## config.mk

```make
export PLATFORM = ihp-sg13g2
export DESIGN_NAME = sram_port_arbiter_flat
export DESIGN_NICKNAME = d
export VERILOG_FILES = /design/src/rtl/sram_port_arbiter_if.sv /design/src/rtl/sram_port_arbiter.sv /design/src/flat_wrapper.sv
export SDC_FILE = /design/constraint.sdc
export NUM_CORES = 1
export LEC_CHECK = 0
export BUFFER_PORTS_ARGS = -buffer_cell sg13g2_buf_2
export CAP_MARGIN = 15
export CORE_MARGIN = 20
export CORE_UTILIZATION = 42
export CTS_CLUSTER_DIAMETER = 80
export DETAILED_ROUTE_END_ITERATION = 8
export GPL_ROUTABILITY_DRIVEN = 0
export PLACE_DENSITY = 0.8
export SLEW_MARGIN = 10
export SYNTH_ARGS = -nofsm -noshare
export SYNTH_HDL_FRONTEND = slang
export SYNTH_SLANG_ARGS = --single-unit
```

## constraint.sdc

```tcl
create_clock -name clk -period 1.27 [get_ports clk]
set_clock_uncertainty 0.2 [all_clocks]
set_input_delay 0.254 -clock clk [delete_from_list [all_inputs] [get_ports clk]]
set_output_delay 0.254 -clock clk [all_outputs]
set_load 0.1 [all_outputs]
```

## src/rtl/sram_port_arbiter_if.sv

```systemverilog
// ---------------------------------------------------------------------------
// sram_port_arbiter_if
//   Bundles the CPU instruction/data ports and the single-port SRAM macro pins
//   that meet at sram_port_arbiter.
//
//   slave  : arbiter view (takes CPU requests and SRAM_DO, drives the SRAM
//            pins, stalls and read data back to the CPU)
//   master : environment view (the CPU and the SRAM macro together)
//
//   CPU instruction port : IM_req, IM_read, instr_addr -> instr_in, IM_stall
//   CPU data port        : DM_req, DM_read, data_addr, data_write, data_out
//                          -> data_in, DM_stall
//   SRAM macro           : SRAM_CS, SRAM_OE, SRAM_WEB, SRAM_A, SRAM_DI
//                          <- SRAM_DO
// ---------------------------------------------------------------------------
interface sram_port_arbiter_if #(
  parameter int ADDR_BITS  = 14,
  parameter int DATA_BITS  = 32,
  parameter int WRITE_BITS = 4
);
  logic                  IM_req;
  logic                  IM_read;
  logic [ADDR_BITS-1:0]  instr_addr;
  logic                  DM_req;
  logic                  DM_read;
  logic [ADDR_BITS-1:0]  data_addr;
  logic [WRITE_BITS-1:0] data_write;
  logic [DATA_BITS-1:0]  data_out;
  logic [DATA_BITS-1:0]  instr_in;
  logic [DATA_BITS-1:0]  data_in;
  logic                  IM_stall;
  logic                  DM_stall;
  logic                  SRAM_CS;
  logic                  SRAM_OE;
  logic [WRITE_BITS-1:0] SRAM_WEB;
  logic [ADDR_BITS-1:0]  SRAM_A;
  logic [DATA_BITS-1:0]  SRAM_DI;
  logic [DATA_BITS-1:0]  SRAM_DO;

  modport slave (
    input  IM_req, IM_read, instr_addr,
    input  DM_req, DM_read, data_addr, data_write, data_out,
    input  SRAM_DO,
    output instr_in, data_in, IM_stall, DM_stall,
    output SRAM_CS, SRAM_OE, SRAM_WEB, SRAM_A, SRAM_DI
  );

  modport master (
    output IM_req, IM_read, instr_addr,
    output DM_req, DM_read, data_addr, data_write, data_out,
    output SRAM_DO,
    input  instr_in, data_in, IM_stall, DM_stall,
    input  SRAM_CS, SRAM_OE, SRAM_WEB, SRAM_A, SRAM_DI
  );
endinterface

```

## src/rtl/sram_port_arbiter.sv

```systemverilog
// ---------------------------------------------------------------------------
// sram_port_arbiter
//   Shares one single-port synchronous SRAM between the CPU instruction-fetch
//   port and data port. Every access takes two cycles: an issue cycle in IDLE
//   where the winner drives the SRAM pins combinationally, then a wait cycle
//   in which SRAM_DO is returned to the granted port and captured into a hold
//   register so the CPU sees stable data between accesses.
//
//   Ports:
//     clk, rst : clock, synchronous active-high reset
//     bus      : sram_port_arbiter_if.slave (CPU ports + SRAM pins)
//
//   Stalls are combinational: a port stalls whenever it requests and is not
//   in its own wait (completion) cycle.
// ---------------------------------------------------------------------------
module sram_port_arbiter #(
  parameter int ADDR_BITS  = 14,
  parameter int DATA_BITS  = 32,
  parameter int WRITE_BITS = 4
) (
  input  logic                      clk,
  input  logic                      rst,
  sram_port_arbiter_if.slave        bus
);

  typedef enum logic [1:0] {
    IDLE    = 2'd0,
    IM_WAIT = 2'd1,
    DM_WAIT = 2'd2
  } state_t;

  // last_grant encoding: 0 = instruction port, 1 = data port
  localparam logic GRANT_IM = 1'b0;
  localparam logic GRANT_DM = 1'b1;

  state_t                state_p1, state_nxt;
  logic                  last_grant_p1, last_grant_nxt;
  logic                  dm_rd_p1, dm_rd_nxt;
  logic [DATA_BITS-1:0]  instr_hold_p1;
  logic [DATA_BITS-1:0]  data_hold_p1;

  logic im_want, dm_want, im_win, dm_win;

  // An instruction request only counts when qualified by IM_read.
  assign im_want = bus.IM_req & bus.IM_read;
  assign dm_want = bus.DM_req;

  // On a collision the port that did not win last time goes first.
  assign dm_win = dm_want & (~im_want | (last_grant_p1 == GRANT_IM));
  assign im_win = im_want & ~dm_win;

  // ---- stage p0 -> p1: issue cycle decode / SRAM pin drive ----
  always_comb begin
    state_nxt      = state_p1;
    last_grant_nxt = last_grant_p1;
    dm_rd_nxt      = dm_rd_p1;
    bus.SRAM_CS    = 1'b0;
    bus.SRAM_OE    = 1'b0;
    bus.SRAM_WEB   = '1;
    bus.SRAM_A     = bus.instr_addr;
    bus.SRAM_DI    = bus.data_out;

    unique case (state_p1)
      IDLE: begin
        if (dm_win) begin
          bus.SRAM_CS    = 1'b1;
          bus.SRAM_A     = bus.data_addr;
          bus.SRAM_OE    = bus.DM_read;
          bus.SRAM_WEB   = bus.DM_read ? {WRITE_BITS{1'b1}} : bus.data_write;
          state_nxt      = DM_WAIT;
          last_grant_nxt = GRANT_DM;
          dm_rd_nxt      = bus.DM_read;
        end else if (im_win) begin
          bus.SRAM_CS    = 1'b1;
          bus.SRAM_A     = bus.instr_addr;
          bus.SRAM_OE    = 1'b1;
          state_nxt      = IM_WAIT;
          last_grant_nxt = GRANT_IM;
        end
      end
      IM_WAIT: begin
        bus.SRAM_OE = 1'b1;
        state_nxt   = IDLE;
      end
      DM_WAIT: begin
        bus.SRAM_OE = dm_rd_p1;
        state_nxt   = IDLE;
      end
      default: state_nxt = IDLE;
    endcase

    // Reset gates the macro pins immediately so an in-flight write can never
    // commit on the edge where reset is sampled.
    if (rst) begin
      bus.SRAM_CS  = 1'b0;
      bus.SRAM_OE  = 1'b0;
      bus.SRAM_WEB = '1;
    end
  end

  always_ff @(posedge clk) begin
    if (rst) begin
      state_p1      <= IDLE;
      last_grant_p1 <= GRANT_IM;
      dm_rd_p1      <= 1'b0;
    end else begin
      state_p1      <= state_nxt;
      last_grant_p1 <= last_grant_nxt;
      dm_rd_p1      <= dm_rd_nxt;
    end
  end

  // ---- stage p1: wait cycle, SRAM_DO returned and captured ----
  // The hold registers are architecturally visible after reset, so they are
  // cleared along with the control state.
  always_ff @(posedge clk) begin
    if (rst) begin
      instr_hold_p1 <= '0;
      data_hold_p1  <= '0;
    end else begin
      if (state_p1 == IM_WAIT)
        instr_hold_p1 <= bus.SRAM_DO;
      if (state_p1 == DM_WAIT && dm_rd_p1)
        data_hold_p1  <= bus.SRAM_DO;
    end
  end

  assign bus.instr_in = (state_p1 == IM_WAIT) ? bus.SRAM_DO : instr_hold_p1;
  // Writes leave data_in untouched, so the bypass applies to reads only.
  assign bus.data_in  = (state_p1 == DM_WAIT && dm_rd_p1) ? bus.SRAM_DO : data_hold_p1;

  assign bus.IM_stall = bus.IM_req & (state_p1 != IM_WAIT);
  assign bus.DM_stall = bus.DM_req & (state_p1 != DM_WAIT);

endmodule

```

## src/flat_wrapper.sv

```systemverilog
// flat-port wrapper written by rule: the top's interface ports become plain ports
module sram_port_arbiter_flat 
#(
  parameter int ADDR_BITS  = 14,
  parameter int DATA_BITS  = 32,
  parameter int WRITE_BITS = 4
)
  (clk, rst, bus_IM_req, bus_IM_read, bus_instr_addr, bus_DM_req, bus_DM_read, bus_data_addr, bus_data_write, bus_data_out, bus_SRAM_DO, bus_instr_in, bus_data_in, bus_IM_stall, bus_DM_stall, bus_SRAM_CS, bus_SRAM_OE, bus_SRAM_WEB, bus_SRAM_A, bus_SRAM_DI);
  sram_port_arbiter_if #(.ADDR_BITS(ADDR_BITS), .DATA_BITS(DATA_BITS), .WRITE_BITS(WRITE_BITS)) bus_i ();
  input  logic clk;
  input  logic rst;
  input wire logic [$bits(bus_i.IM_req)-1:0] bus_IM_req;
  input wire logic [$bits(bus_i.IM_read)-1:0] bus_IM_read;
  input wire logic [$bits(bus_i.instr_addr)-1:0] bus_instr_addr;
  input wire logic [$bits(bus_i.DM_req)-1:0] bus_DM_req;
  input wire logic [$bits(bus_i.DM_read)-1:0] bus_DM_read;
  input wire logic [$bits(bus_i.data_addr)-1:0] bus_data_addr;
  input wire logic [$bits(bus_i.data_write)-1:0] bus_data_write;
  input wire logic [$bits(bus_i.data_out)-1:0] bus_data_out;
  input wire logic [$bits(bus_i.SRAM_DO)-1:0] bus_SRAM_DO;
  output wire logic [$bits(bus_i.instr_in)-1:0] bus_instr_in;
  output wire logic [$bits(bus_i.data_in)-1:0] bus_data_in;
  output wire logic [$bits(bus_i.IM_stall)-1:0] bus_IM_stall;
  output wire logic [$bits(bus_i.DM_stall)-1:0] bus_DM_stall;
  output wire logic [$bits(bus_i.SRAM_CS)-1:0] bus_SRAM_CS;
  output wire logic [$bits(bus_i.SRAM_OE)-1:0] bus_SRAM_OE;
  output wire logic [$bits(bus_i.SRAM_WEB)-1:0] bus_SRAM_WEB;
  output wire logic [$bits(bus_i.SRAM_A)-1:0] bus_SRAM_A;
  output wire logic [$bits(bus_i.SRAM_DI)-1:0] bus_SRAM_DI;
  assign bus_i.IM_req = bus_IM_req;
  assign bus_i.IM_read = bus_IM_read;
  assign bus_i.instr_addr = bus_instr_addr;
  assign bus_i.DM_req = bus_DM_req;
  assign bus_i.DM_read = bus_DM_read;
  assign bus_i.data_addr = bus_data_addr;
  assign bus_i.data_write = bus_data_write;
  assign bus_i.data_out = bus_data_out;
  assign bus_i.SRAM_DO = bus_SRAM_DO;
  assign bus_instr_in = bus_i.instr_in;
  assign bus_data_in = bus_i.data_in;
  assign bus_IM_stall = bus_i.IM_stall;
  assign bus_DM_stall = bus_i.DM_stall;
  assign bus_SRAM_CS = bus_i.SRAM_CS;
  assign bus_SRAM_OE = bus_i.SRAM_OE;
  assign bus_SRAM_WEB = bus_i.SRAM_WEB;
  assign bus_SRAM_A = bus_i.SRAM_A;
  assign bus_SRAM_DI = bus_i.SRAM_DI;
  sram_port_arbiter #(.ADDR_BITS(ADDR_BITS), .DATA_BITS(DATA_BITS), .WRITE_BITS(WRITE_BITS)) u_core (.clk(clk), .rst(rst), .bus(bus_i));
endmodule
```

==> qor.yml, run 1 <==
status: "complete, but fails checks"
violations: "max-fanout violations, negative setup slack"
core_sq_um: 14230
drive_gt1_frac: 0.5941
hp-class: "primary input to flip-flop"
layout.cells.non_filler: 611
grt_pass1_wl_mm: 29.76
end_kind: "output pin"
initial_utilization: 0.4366
powerDensity_nw_per_um2: 474.0
drv_fanout: 1
areaGrowthSynthToFinish_pct: 108.3
cts_root_buf: "buf_4"
antenna_left: 0
cp_slowest_cell: "dfrbpq_2"
path_class: "flip-flop to output pin"
worstMarginPinSlew_ps: 233.7
path_cells: "nand3b_1 > buf_2 > buf_8 > mux2_2 > buf_16"
nets: 700
io_pins: 220
netlist_instances: 290
cp.arrival_ps: 1240
die_area_sq_um: 26120
clk_latency_ps: 330
cts_buffers: 17
min_period_ps: 1691
setup_viol: 114
port_buffers: 155
rsz0062_at_grt: "true"
yosysWarnings: 1
required_ps: 820
htreeDepth: 4
vias_per_cell: 5.463
fp-row-count: 31
avgSynthCellArea_sq_um: 21.42
start_kind: "flip-flop"
wire_per_inst_um: 37.37
dieHeight_um: 161.6
wl_mm: 22.83
cts_tree: "done"
slew_viol_final: 0
route.detailed.drc: 0
fin_area_sq_um: 12940
fin_ws_ps: -421.0
clock_path_buffers: 2
ys_seq_area_frac: 0.5362
placedCellCount: 534
first_iter_violations: 261
grtUsageTotal: 0.1083
slew_headroom: 0.9068
syn_area_sq_um: 6213
hpwl_mm: 14.98
fmax_ghz: 0.5914
max_stage_delay_ps: 200
path_delay_family: "buffers and inverters"
post_dp_cell_area_sq_um: 11520
n_tap_cell: 0
ys_types: 23
clkSlewWorstSetupHoldPaths_ps: 30
leakagePower_nw: 307.6
drv_cap: 0
grt-ovfl-total: 0
ir_drop_v: 0.009467
ys_ff_latch: 68
dr.pass1.iters: 4
fin_crit_sh: 1.332
worst-path-buf-inv: 3
grt_max_degree: 17
n_antenna_cell: 0
grt_pass1_vias: 3516
num_vias: 3338
hold_viol: 0
antenna_found_initial: 0
crit_fanout: 8
cts.sinks: 68
die_w_um: 161.6
[through the flow]
step / power [mW] / hold slack [ps] / setup WS [ps] / TNS (ps) / util
6_report: 6.133 / 30.37 / -421.0 / -33840 / 0.9092
5_1_grt: 6.281 / 5.656 / -487.5 / -41760 / 0.9092
4_1_cts: 6.018 / 7.595 / -429.5 / -33030 / 0.8796
3_5_place_dp: 4.324 / 187.0 / -207.1 / -6171 / 0.8093
3_3_place_gp: 4.293 / 168.5 / -132.1 / -3516 / 0.8093
2_1_floorplan: 3.854 / 85.67 / -374.5 / -1846 / -
[per-layer routing]
layer,GRT usage,routed length (um),vias to the layer above
Metal1,-,-,1548
Metal2,0.3018,13080,1654
Metal3,0.1426,8397,131
Metal4,0.009607,1341,5
Metal5,0,12,-
[flip-flops by register name, summed over array words and instances, names as in the netlist]
name                  cells
u_core.instr_hold_p1     32
u_core.last_grant_p1      1
u_core.data_hold_p1      32
u_core.dm_rd_p1           1
u_core.state_p1           2
[Yosys cell counts, drive strengths merged]
master / instances / area (sq um)
tiehi: 1 / 7.258
buf: 50 / 584.2
a21o: 1 / 12.70
a21oi: 3 / 27.22
nor2: 3 / 25.40
dfrbpq: 68 / 3331
and2: 2 / 18.14
or2: 4 / 36.29
nand4: 1 / 10.89
mux2: 79 / 1433
nand2b: 3 / 27.22
inv: 1 / 5.443
nand3: 3 / 27.22
nor2b: 66 / 598.8
nand3b: 1 / 12.70
nor3: 2 / 25.40
and4: 2 / 29.03
[power by group]
group          switching (mW)  internal, mW
Clock                   0.689          1.00
Combinational           0.733         0.740
Sequential             0.0130          2.95
Total                    1.43          4.70
[cell type report]
cell class / instances / area [sq um]
tie: 68 / 493.5
inverter: 1 / 5.443
clock buffer: 20 / 413.7
multi-input combinational: 170 / 2593
clock inverter: 12 / 65.32
sequential: 68 / 3337
fill: 295 / 1292
timing repair buffer: 272 / 6031
[worst paths after layout]
check             slack, ps                endpoint                from  cells past startpoint
setup / recovery       -420          bus_data_in[8]  u_core.state_p1[0]                      5
hold / removal           30      u_core.state_p1[0]          bus_IM_req                      3
setup reg to reg        -80  u_core.data_hold_p1[9]  u_core.state_p1[0]                      7
hold reg to reg         220         u_core.dm_rd_p1     u_core.dm_rd_p1                      2
[cells in the final DEF, fill, tap and decap left out, types with 2 or more instances in the layout]
cell           netlist  layout
inv_1                1      13
tiehi                1      68
nor2b_2              0      40
nand2b_1             3       2
dlygate4sd3_1        0       2
buf_16               3      92
a21oi_1              3       2
mux2_2               0      78
buf_2                1     101
buf_1               39      58
dfrbpq_1            68      65
nand3_1              3       3
nor2b_1             66      26
and4_1               2       2
dfrbpq_2             0       3
buf_4                1       2
or2_2                0       4
nor2_1               2       2
buf_8                6      37
[timing repair]
item	in CTS	in global routing
endpoints found under the setup margin	97	132
hold endpoints to repair	5	0
pin swaps	6	6
hold buffers	2	0
resized for setup	34	77
setup buffers	38	44
cloned	0	0
[worst register-to-register path, stage by stage, from the launching register on]
cell      delay (ps)
dfrbpq_2         200
nand3b_1         170
buf_8            140
buf_16            90
mux2_2           180
buf_1             90
buf_2             70
nor2b_1           90
[logic make-up (layout without fill, tap and decap cells)]
kind of cell / count (synthesis) / in the layout / share of synthesized area
AO/OA/AOI/OAI: 4 / 4 / 0.006425
flip-flops: 68 / 68 / 0.5362
other: 1 / 68 / 0.001168
buffers and inverters: 51 / 305 / 0.09492
multiplexers: 79 / 79 / 0.2307
AND/OR/NAND/NOR: 87 / 87 / 0.1305
(Power assumes the default switching activity.)
==> run 2: changes to the inputs <==
REMOVE_ABC_BUFFERS = 1   (was unset)
==> run 2 against run 1 <==
The run still ends with max-fanout violations, negative setup slack unresolved. Critical path depth grew 1. Via count shrank 0.93%. First-iteration DRC count shrank 35%. Utilization shrank 2.1 points. Sequential share of layout area grew 0.61 points. Flip-flop and latch count is the same. Register-to-register slack is essentially flat. Worst hold slack lost 4.0 ps. Total power shrank 1.5%. Non-clock buffer count shrank 3. Worst setup slack lost 100 ps. Critical endpoint is now bus_SRAM_WEB[1]. Highest routed layer unchanged.
==> qor.yml, run 2 (synthesized netlist as in run 1, its figures left out) <==
antenna_found_initial: 0  # unchanged
clkSlewWorstSetupHoldPaths_ps: 40  # was 30 ps
ir_drop_v: 0.009187  # was 0.009467 V
leakagePower_nw: 314.5  # was 307.6 nW
powerDensity_nw_per_um2: 478.2  # was 474.0 nW/um^2
dieHeight_um: 161.6  # unchanged
fin_crit_sh: 1.413  # was 1.332
htreeDepth: 4  # unchanged
grtUsageTotal: 0.1091  # was 0.1083
antenna_left: 0  # unchanged
die_w_um: 161.6  # unchanged
r2r_start: "u_core.state_p1[0]"  # unchanged
num_vias: 3307  # was 3338
areaGrowthSynthToFinish_pct: 103.4  # was 108.3%
slew_viol_final: 0  # unchanged
end_kind: "output pin"  # unchanged
hpwl_mm: 14.71  # was 14.98 mm
start_kind: "flip-flop"  # unchanged
grt_max_degree: 17  # unchanged
vias_per_cell: 5.466  # was 5.463
hold_end: "u_core.state_p1[0]"  # unchanged
fin_tns_setup_ps: -37470  # was -33840 ps
rsz0062_at_grt: "true"  # unchanged
initial_utilization: 0.4366  # unchanged
first_iter_violations: 169  # was 261
cts_tree: "done"  # unchanged
reg2regPathDepth: 6  # was 7
wire_per_inst_um: 37.82  # was 37.37 um
io_pins: 220  # unchanged
die_area_sq_um: 26120  # unchanged
dr.pass1.iters: 4  # unchanged
grt_pass1_wl_mm: 30.05  # was 29.76 mm
drv_fanout: 1  # unchanged
status: "complete, but fails checks"  # unchanged
hold_path_depth: 4  # was 3
path_class: "flip-flop to output pin"  # unchanged
worstMarginPinSlew_ps: 226.9  # was 233.7 ps
fin_ws_ps: -525.1  # was -421.0 ps
core_sq_um: 14230  # unchanged
grt_pass1_vias: 3430  # was 3516
hold_start: "rst"  # was bus_IM_req
clock_path_buffers: 2  # unchanged
n_antenna_cell: 0  # unchanged
wl_mm: 22.88  # was 22.83 mm
drive_gt1_frac: 0.5289  # was 0.5941
reg2reg_slack_ps: -90  # was -80 ps
cts_buffers: 17  # unchanged
fp-row-count: 31  # unchanged
cts_root_buf: "buf_4"  # unchanged
cts.sinks: 68  # unchanged
crit_fanout: 5  # was 8
final_common_cell: "buf_16"  # was buf_2
fmax_ghz: 0.5571  # was 0.5914 GHz
required_ps: 820  # about the same
top_regs: "u_core.data_hold_p1: 32 flops, u_core.instr_hold_p1: 32 flops, u_core.state_p1: 2 flops"  # unchanged
hp-class: "primary input to flip-flop"  # unchanged
slew_headroom: 0.9095  # was 0.9068
layout_common_cells: "buf_16 (91), buf_2 (90), mux2_2 (78)"  # was buf_2 (101), buf_16 (92), mux2_2 (78)
min_period_ps: 1795  # was 1691 ps
rr_endpoint: "u_core.data_hold_p1[31]"  # was u_core.data_hold_p1[9]
grt-ovfl-total: 0  # unchanged
port_buffers: 155  # unchanged
setup_viol: 135  # was 114
fin_util: 0.8881  # was 0.9092
clk_latency_ps: 340  # was 330 ps
hold_viol: 0  # unchanged
nets: 697  # was 700
n_tap_cell: 0  # unchanged
route.detailed.drc: 0  # unchanged
cp.arrival_ps: 1340  # was 1240 ps
fill_cells: 329  # was 295
post-place-ws_ps: -219.0  # was -207.1 ps
drv_cap: 0  # unchanged
violations: "max-fanout violations, negative setup slack"  # unchanged
run 2: cell count changes in the layout (fill, tap and decap cells not counted), moves of 7 or more:
| cell | delta |
|---|---|
| buf_1 | +14 |
| nor2b_2 | -18 |
| nor2b_1 | +18 |
| buf_8 | -7 |
| buf_2 | -11 |
run 2: worst max path at each step:
stage	startpoint	end	depth (start not counted)
after floorplan	u_core.state_p1[1]	u_core.data_hold_p1[0]	3
after global placement	bus_IM_read	bus_SRAM_A[0]	6
after detailed placement	bus_IM_req	bus_SRAM_A[2]	6
after CTS	u_core.state_p1[0]	bus_data_in[13]	5
after global routing	u_core.state_p1[0]	bus_SRAM_WEB[1]	6
final	u_core.state_p1[1]	bus_SRAM_WEB[1]	6
run 2: worst max-delay path: stages, from the launching register on:
cell and delay (ps):
dfrbpq_2 210, buf_1 90, nor3_2 140, nand4_1 150
buf_2 140, or2_1 170, buf_16 110
run 2: routing by layer:
metal / GRT usage / vias up / wire [um]
Metal4: 0.003319 / 8 / 1611
Metal5: 0 / - / 89
Metal2: 0.2784 / 1608 / 11820
Metal3: 0.1683 / 146 / 9356
Metal1: - / 1545 / -
run 2: layout make-up:
| type | count | area (sq um) | area share |
|---|---|---|---|
| timing repair buffer | 269 | 5830 | 0.4613 |
| sequential | 68 | 3337 | 0.2640 |
| clock inverter | 12 | 65.32 | 0.005169 |
| tie | 68 | 493.5 | 0.03905 |
| clock buffer | 17 | 391.9 | 0.03101 |
| inverter | 1 | 5.443 | 0.0004307 |
| multi-input combinational | 170 | 2515 | 0.1990 |
run 2: per-stage QoR:
step                      power (mW)  hold WS, ps  std cells  cell area [sq um]
final                          6.043        26.33        605              12640
after global routing           6.175        16.31        605              12640
after CTS                      5.959      -0.6842        601              12450
after detailed placement       4.291        181.2        549              11410
after global placement         4.264        173.0        549              11410
after floorplan                3.586        85.10        307               6115
run 2: report_power, final:
part,total (mW),switching (mW),internal [mW]
registers,2.97,0.0141,2.95
clock network,1.63,0.654,0.978
logic,1.44,0.722,0.721
total,6.04,1.39,4.65
run 2: what timing repair did:
item	in CTS	in global routing
hold buffers	2	0
gates resized for setup	103	45
setup endpoints to repair	125	145
setup buffers	47	16
hold endpoints to repair	1	0
pin swaps	5	2
==> run 3: changes to the inputs <==
--- a/config.mk
+++ b/config.mk
@@ -7,5 +7,5 @@
 export LEC_CHECK = 0
 export BUFFER_PORTS_ARGS = -buffer_cell sg13g2_buf_2
-export CAP_MARGIN = 15
+export CAP_MARGIN = 20
 export CORE_MARGIN = 20
 export CORE_UTILIZATION = 42
==> constraint.sdc (replaced) <==
create_clock -name clk -period 1.27 [get_ports clk]
set_clock_uncertainty 0.2 [all_clocks]
set_input_delay 0.127 -clock clk [delete_from_list [all_inputs] [get_ports clk]]
set_output_delay 0.127 -clock clk [all_outputs]
set_load 0.1 [all_outputs]
==> run 3 against run 2 <==
First-iteration DRC count grew 69%. Flip-flop and latch count is the same. Combinational power grew 7%. Largest power group unchanged. Via count grew 8.6%. Non-clock buffer count grew 21. Utilization grew 3.9 points. Total power grew 2.0%. The run still ends with max-fanout violations, negative setup slack unresolved. Fmax grew 8.4%.
==> qor.yml, run 3 (synthesized netlist as in run 1, its figures left out) <==
status: "complete, but fails checks"  # unchanged
violations: "max-fanout violations, negative setup slack"  # unchanged
setup_viol: 135  # unchanged
top_regs: "u_core.data_hold_p1: 32 flops, u_core.instr_hold_p1: 32 flops, u_core.state_p1: 2 flops"  # unchanged
cts_tree: "done"  # unchanged
grt-ovfl-total: 0  # unchanged
whs_ps: 36.43  # was 26.33 ps
cp.arrival_ps: 1330  # was 1340 ps
grt_pass1_wl_mm: 32.41  # was 30.05 mm
clock_path_buffers: 2  # unchanged
start_kind: "flip-flop"  # unchanged
min_period_ps: 1655  # was 1795 ps
nets: 718  # was 697
fin_ws_ps: -385.3  # was -525.1 ps
wl_mm: 25.36  # was 22.88 mm
antenna_left: 0  # unchanged
layout_common_cells: "buf_16 (92), buf_2 (79), mux2_2 (77)"  # was buf_16 (91), buf_2 (90), mux2_2 (78)
drive_gt1_frac: 0.4920  # was 0.5289
grt_max_degree: 17  # unchanged
wl_metal2_mm: 13.25  # was 11.82 mm
port_buffers: 155  # unchanged
fmax_ghz: 0.6041  # was 0.5571 GHz
die_area_sq_um: 26120  # unchanged
clk_latency_ps: 330  # was 340 ps
dr.pass1.iters: 4  # unchanged
grtUsageTotal: 0.1181  # was 0.1091
power_frac_clock: 0.269  # was 0.270
drv_cap: 0  # unchanged
antenna_found_initial: 0  # unchanged
leakagePower_nw: 299.9  # was 314.5 nW
path_class: "flip-flop to output pin"  # unchanged
cts_buffers: 17  # unchanged
grt_util_metal2: 0.3003  # was 0.2784
cts.sinks: 68  # unchanged
initial_utilization: 0.4366  # unchanged
fin_crit_sh: 1.303  # was 1.413
grt_pass1_vias: 3741  # was 3430
htreeDepth: 4  # unchanged
route.detailed.drc: 0  # unchanged
n_tap_cell: 0  # unchanged
hpwl_mm: 14.67  # was 14.71 mm
n_antenna_cell: 0  # unchanged
hold_viol: 0  # unchanged
wire_per_inst_um: 40.51  # was 37.82 um
power_frac_seq: 0.482  # was 0.491
fp-row-count: 31  # unchanged
clkSlewWorstSetupHoldPaths_ps: 40  # about the same
core_sq_um: 14230  # unchanged
drv_fanout: 1  # unchanged
crit_fanout: 4  # was 5
cts_root_buf: "buf_4"  # unchanged
die_w_um: 161.6  # unchanged
slew_headroom: 0.9152  # was 0.9095
io_pins: 220  # unchanged
hold_path_depth: 4  # unchanged
vias_per_cell: 5.735  # was 5.466
post_dp_cell_area_sq_um: 10960  # was 11410 sq um
ir_drop_v: 0.006379  # was 0.009187 V
use_metal4: 0.006463  # was 0.003319
intPower_mw: 4.715  # was 4.653 mW
rsz0062_at_grt: "true"  # unchanged
worstMarginPinSlew_ps: 212.6  # was 226.9 ps
top_usage_layer: "Metal2"  # unchanged
dieHeight_um: 161.6  # unchanged
slew_viol_final: 0  # unchanged
powerDensity_nw_per_um2: 466.9  # was 478.2 nW/um^2
power_mw: 6.161  # was 6.043 mW
num_vias: 3590  # was 3307
final_common_cell: "buf_16"  # unchanged
areaGrowthSynthToFinish_pct: 112.4  # was 103.4%
grt_util_metal3: 0.1806  # was 0.1683
first_iter_violations: 286  # was 169
fin_area_sq_um: 13200  # was 12640 sq um
reg2regPathDepth: 7  # was 6
end_kind: "output pin"  # unchanged
post-place-ws_ps: -65.21  # was -219.0 ps
hp-class: "primary input to flip-flop"  # unchanged
switching_share: 0.2347  # was 0.2300
metal3_length_mm: 10.47  # was 9.356 mm
wl_metal4_mm: 1.600  # was 1.611 mm
required_ps: 940  # was 820 ps
p_comb_frac: 0.249  # was 0.239
p_sw_mw: 1.446  # was 1.390 mW
[run 3: cell types whose count changed in the layout (fill, tap and decap cells not counted), sizes merged]
cell | before | now
dlygate4sd3 | 2 | 38
buf | 284 | 269
[run 3: through the flow]
step,util,setup TNS [ps],instances
final,0.9273,-30570,626
after global routing,0.9273,-38370,626
after CTS,0.9077,-22680,620
after detailed placement,0.7699,-1254,496
after global placement,0.7699,-132.0,496
after floorplan,-,-112290,307
[run 3: power groups by stage]
stage          Clock [mW]  Combinational, mW  Sequential (mW)
2_1_floorplan           0              0.596             2.99
3_3_place_gp            0               1.25             2.99
3_5_place_dp            0               1.27             2.99
4_1_cts              1.62               1.44             2.96
5_1_grt              1.77               1.57             2.97
6_report             1.66               1.54             2.97
[run 3: cell type report]
class / instances / area, sq um
Clock buffer: 17 / 391.9
Clock inverter: 12 / 65.32
Fill cell: 262 / 1034
Inverter: 1 / 5.443
Multi-Input combinational cell: 170 / 2488
Sequential cell: 68 / 3337
Tie cell: 68 / 493.5
Timing Repair Buffer: 290 / 6416
[run 3: path summary, 6_finish.rpt]
| check | start | to | slack [ps] |
|---|---|---|---|
| hold / removal | bus_IM_req | u_core.last_grant_p1 | 40 |
| setup / recovery | u_core.state_p1[1] | bus_SRAM_OE | -390 |
| hold reg to reg | u_core.data_hold_p1[19] | u_core.data_hold_p1[19] | 250 |
| setup reg to reg | u_core.state_p1[0] | u_core.data_hold_p1[10] | -130 |
[run 3: repair_timing]
action                                  4_1_cts  5_1_grt
hold buffers                                 38        1
setup buffers                                57       21
hold endpoints to repair                     65        1
gates resized for setup                     111       37
pin swaps                                     4        6
endpoints found under the setup margin      117      136
[run 3: critical path: stages, from the launching register on]
cell and delay (ps):
dfrbpq_2 210, buf_8 90, nor3_2 110, buf_2 120, nor2b_2 160, a21o_1 190, buf_16 110
[run 3: per-layer routing]
metal / vias up / share of wire
Metal1: 1584 / -
Metal2: 1819 / 0.52
Metal3: 176 / 0.41
Metal4: 11 / 0.063
Metal5: - / 0.0015
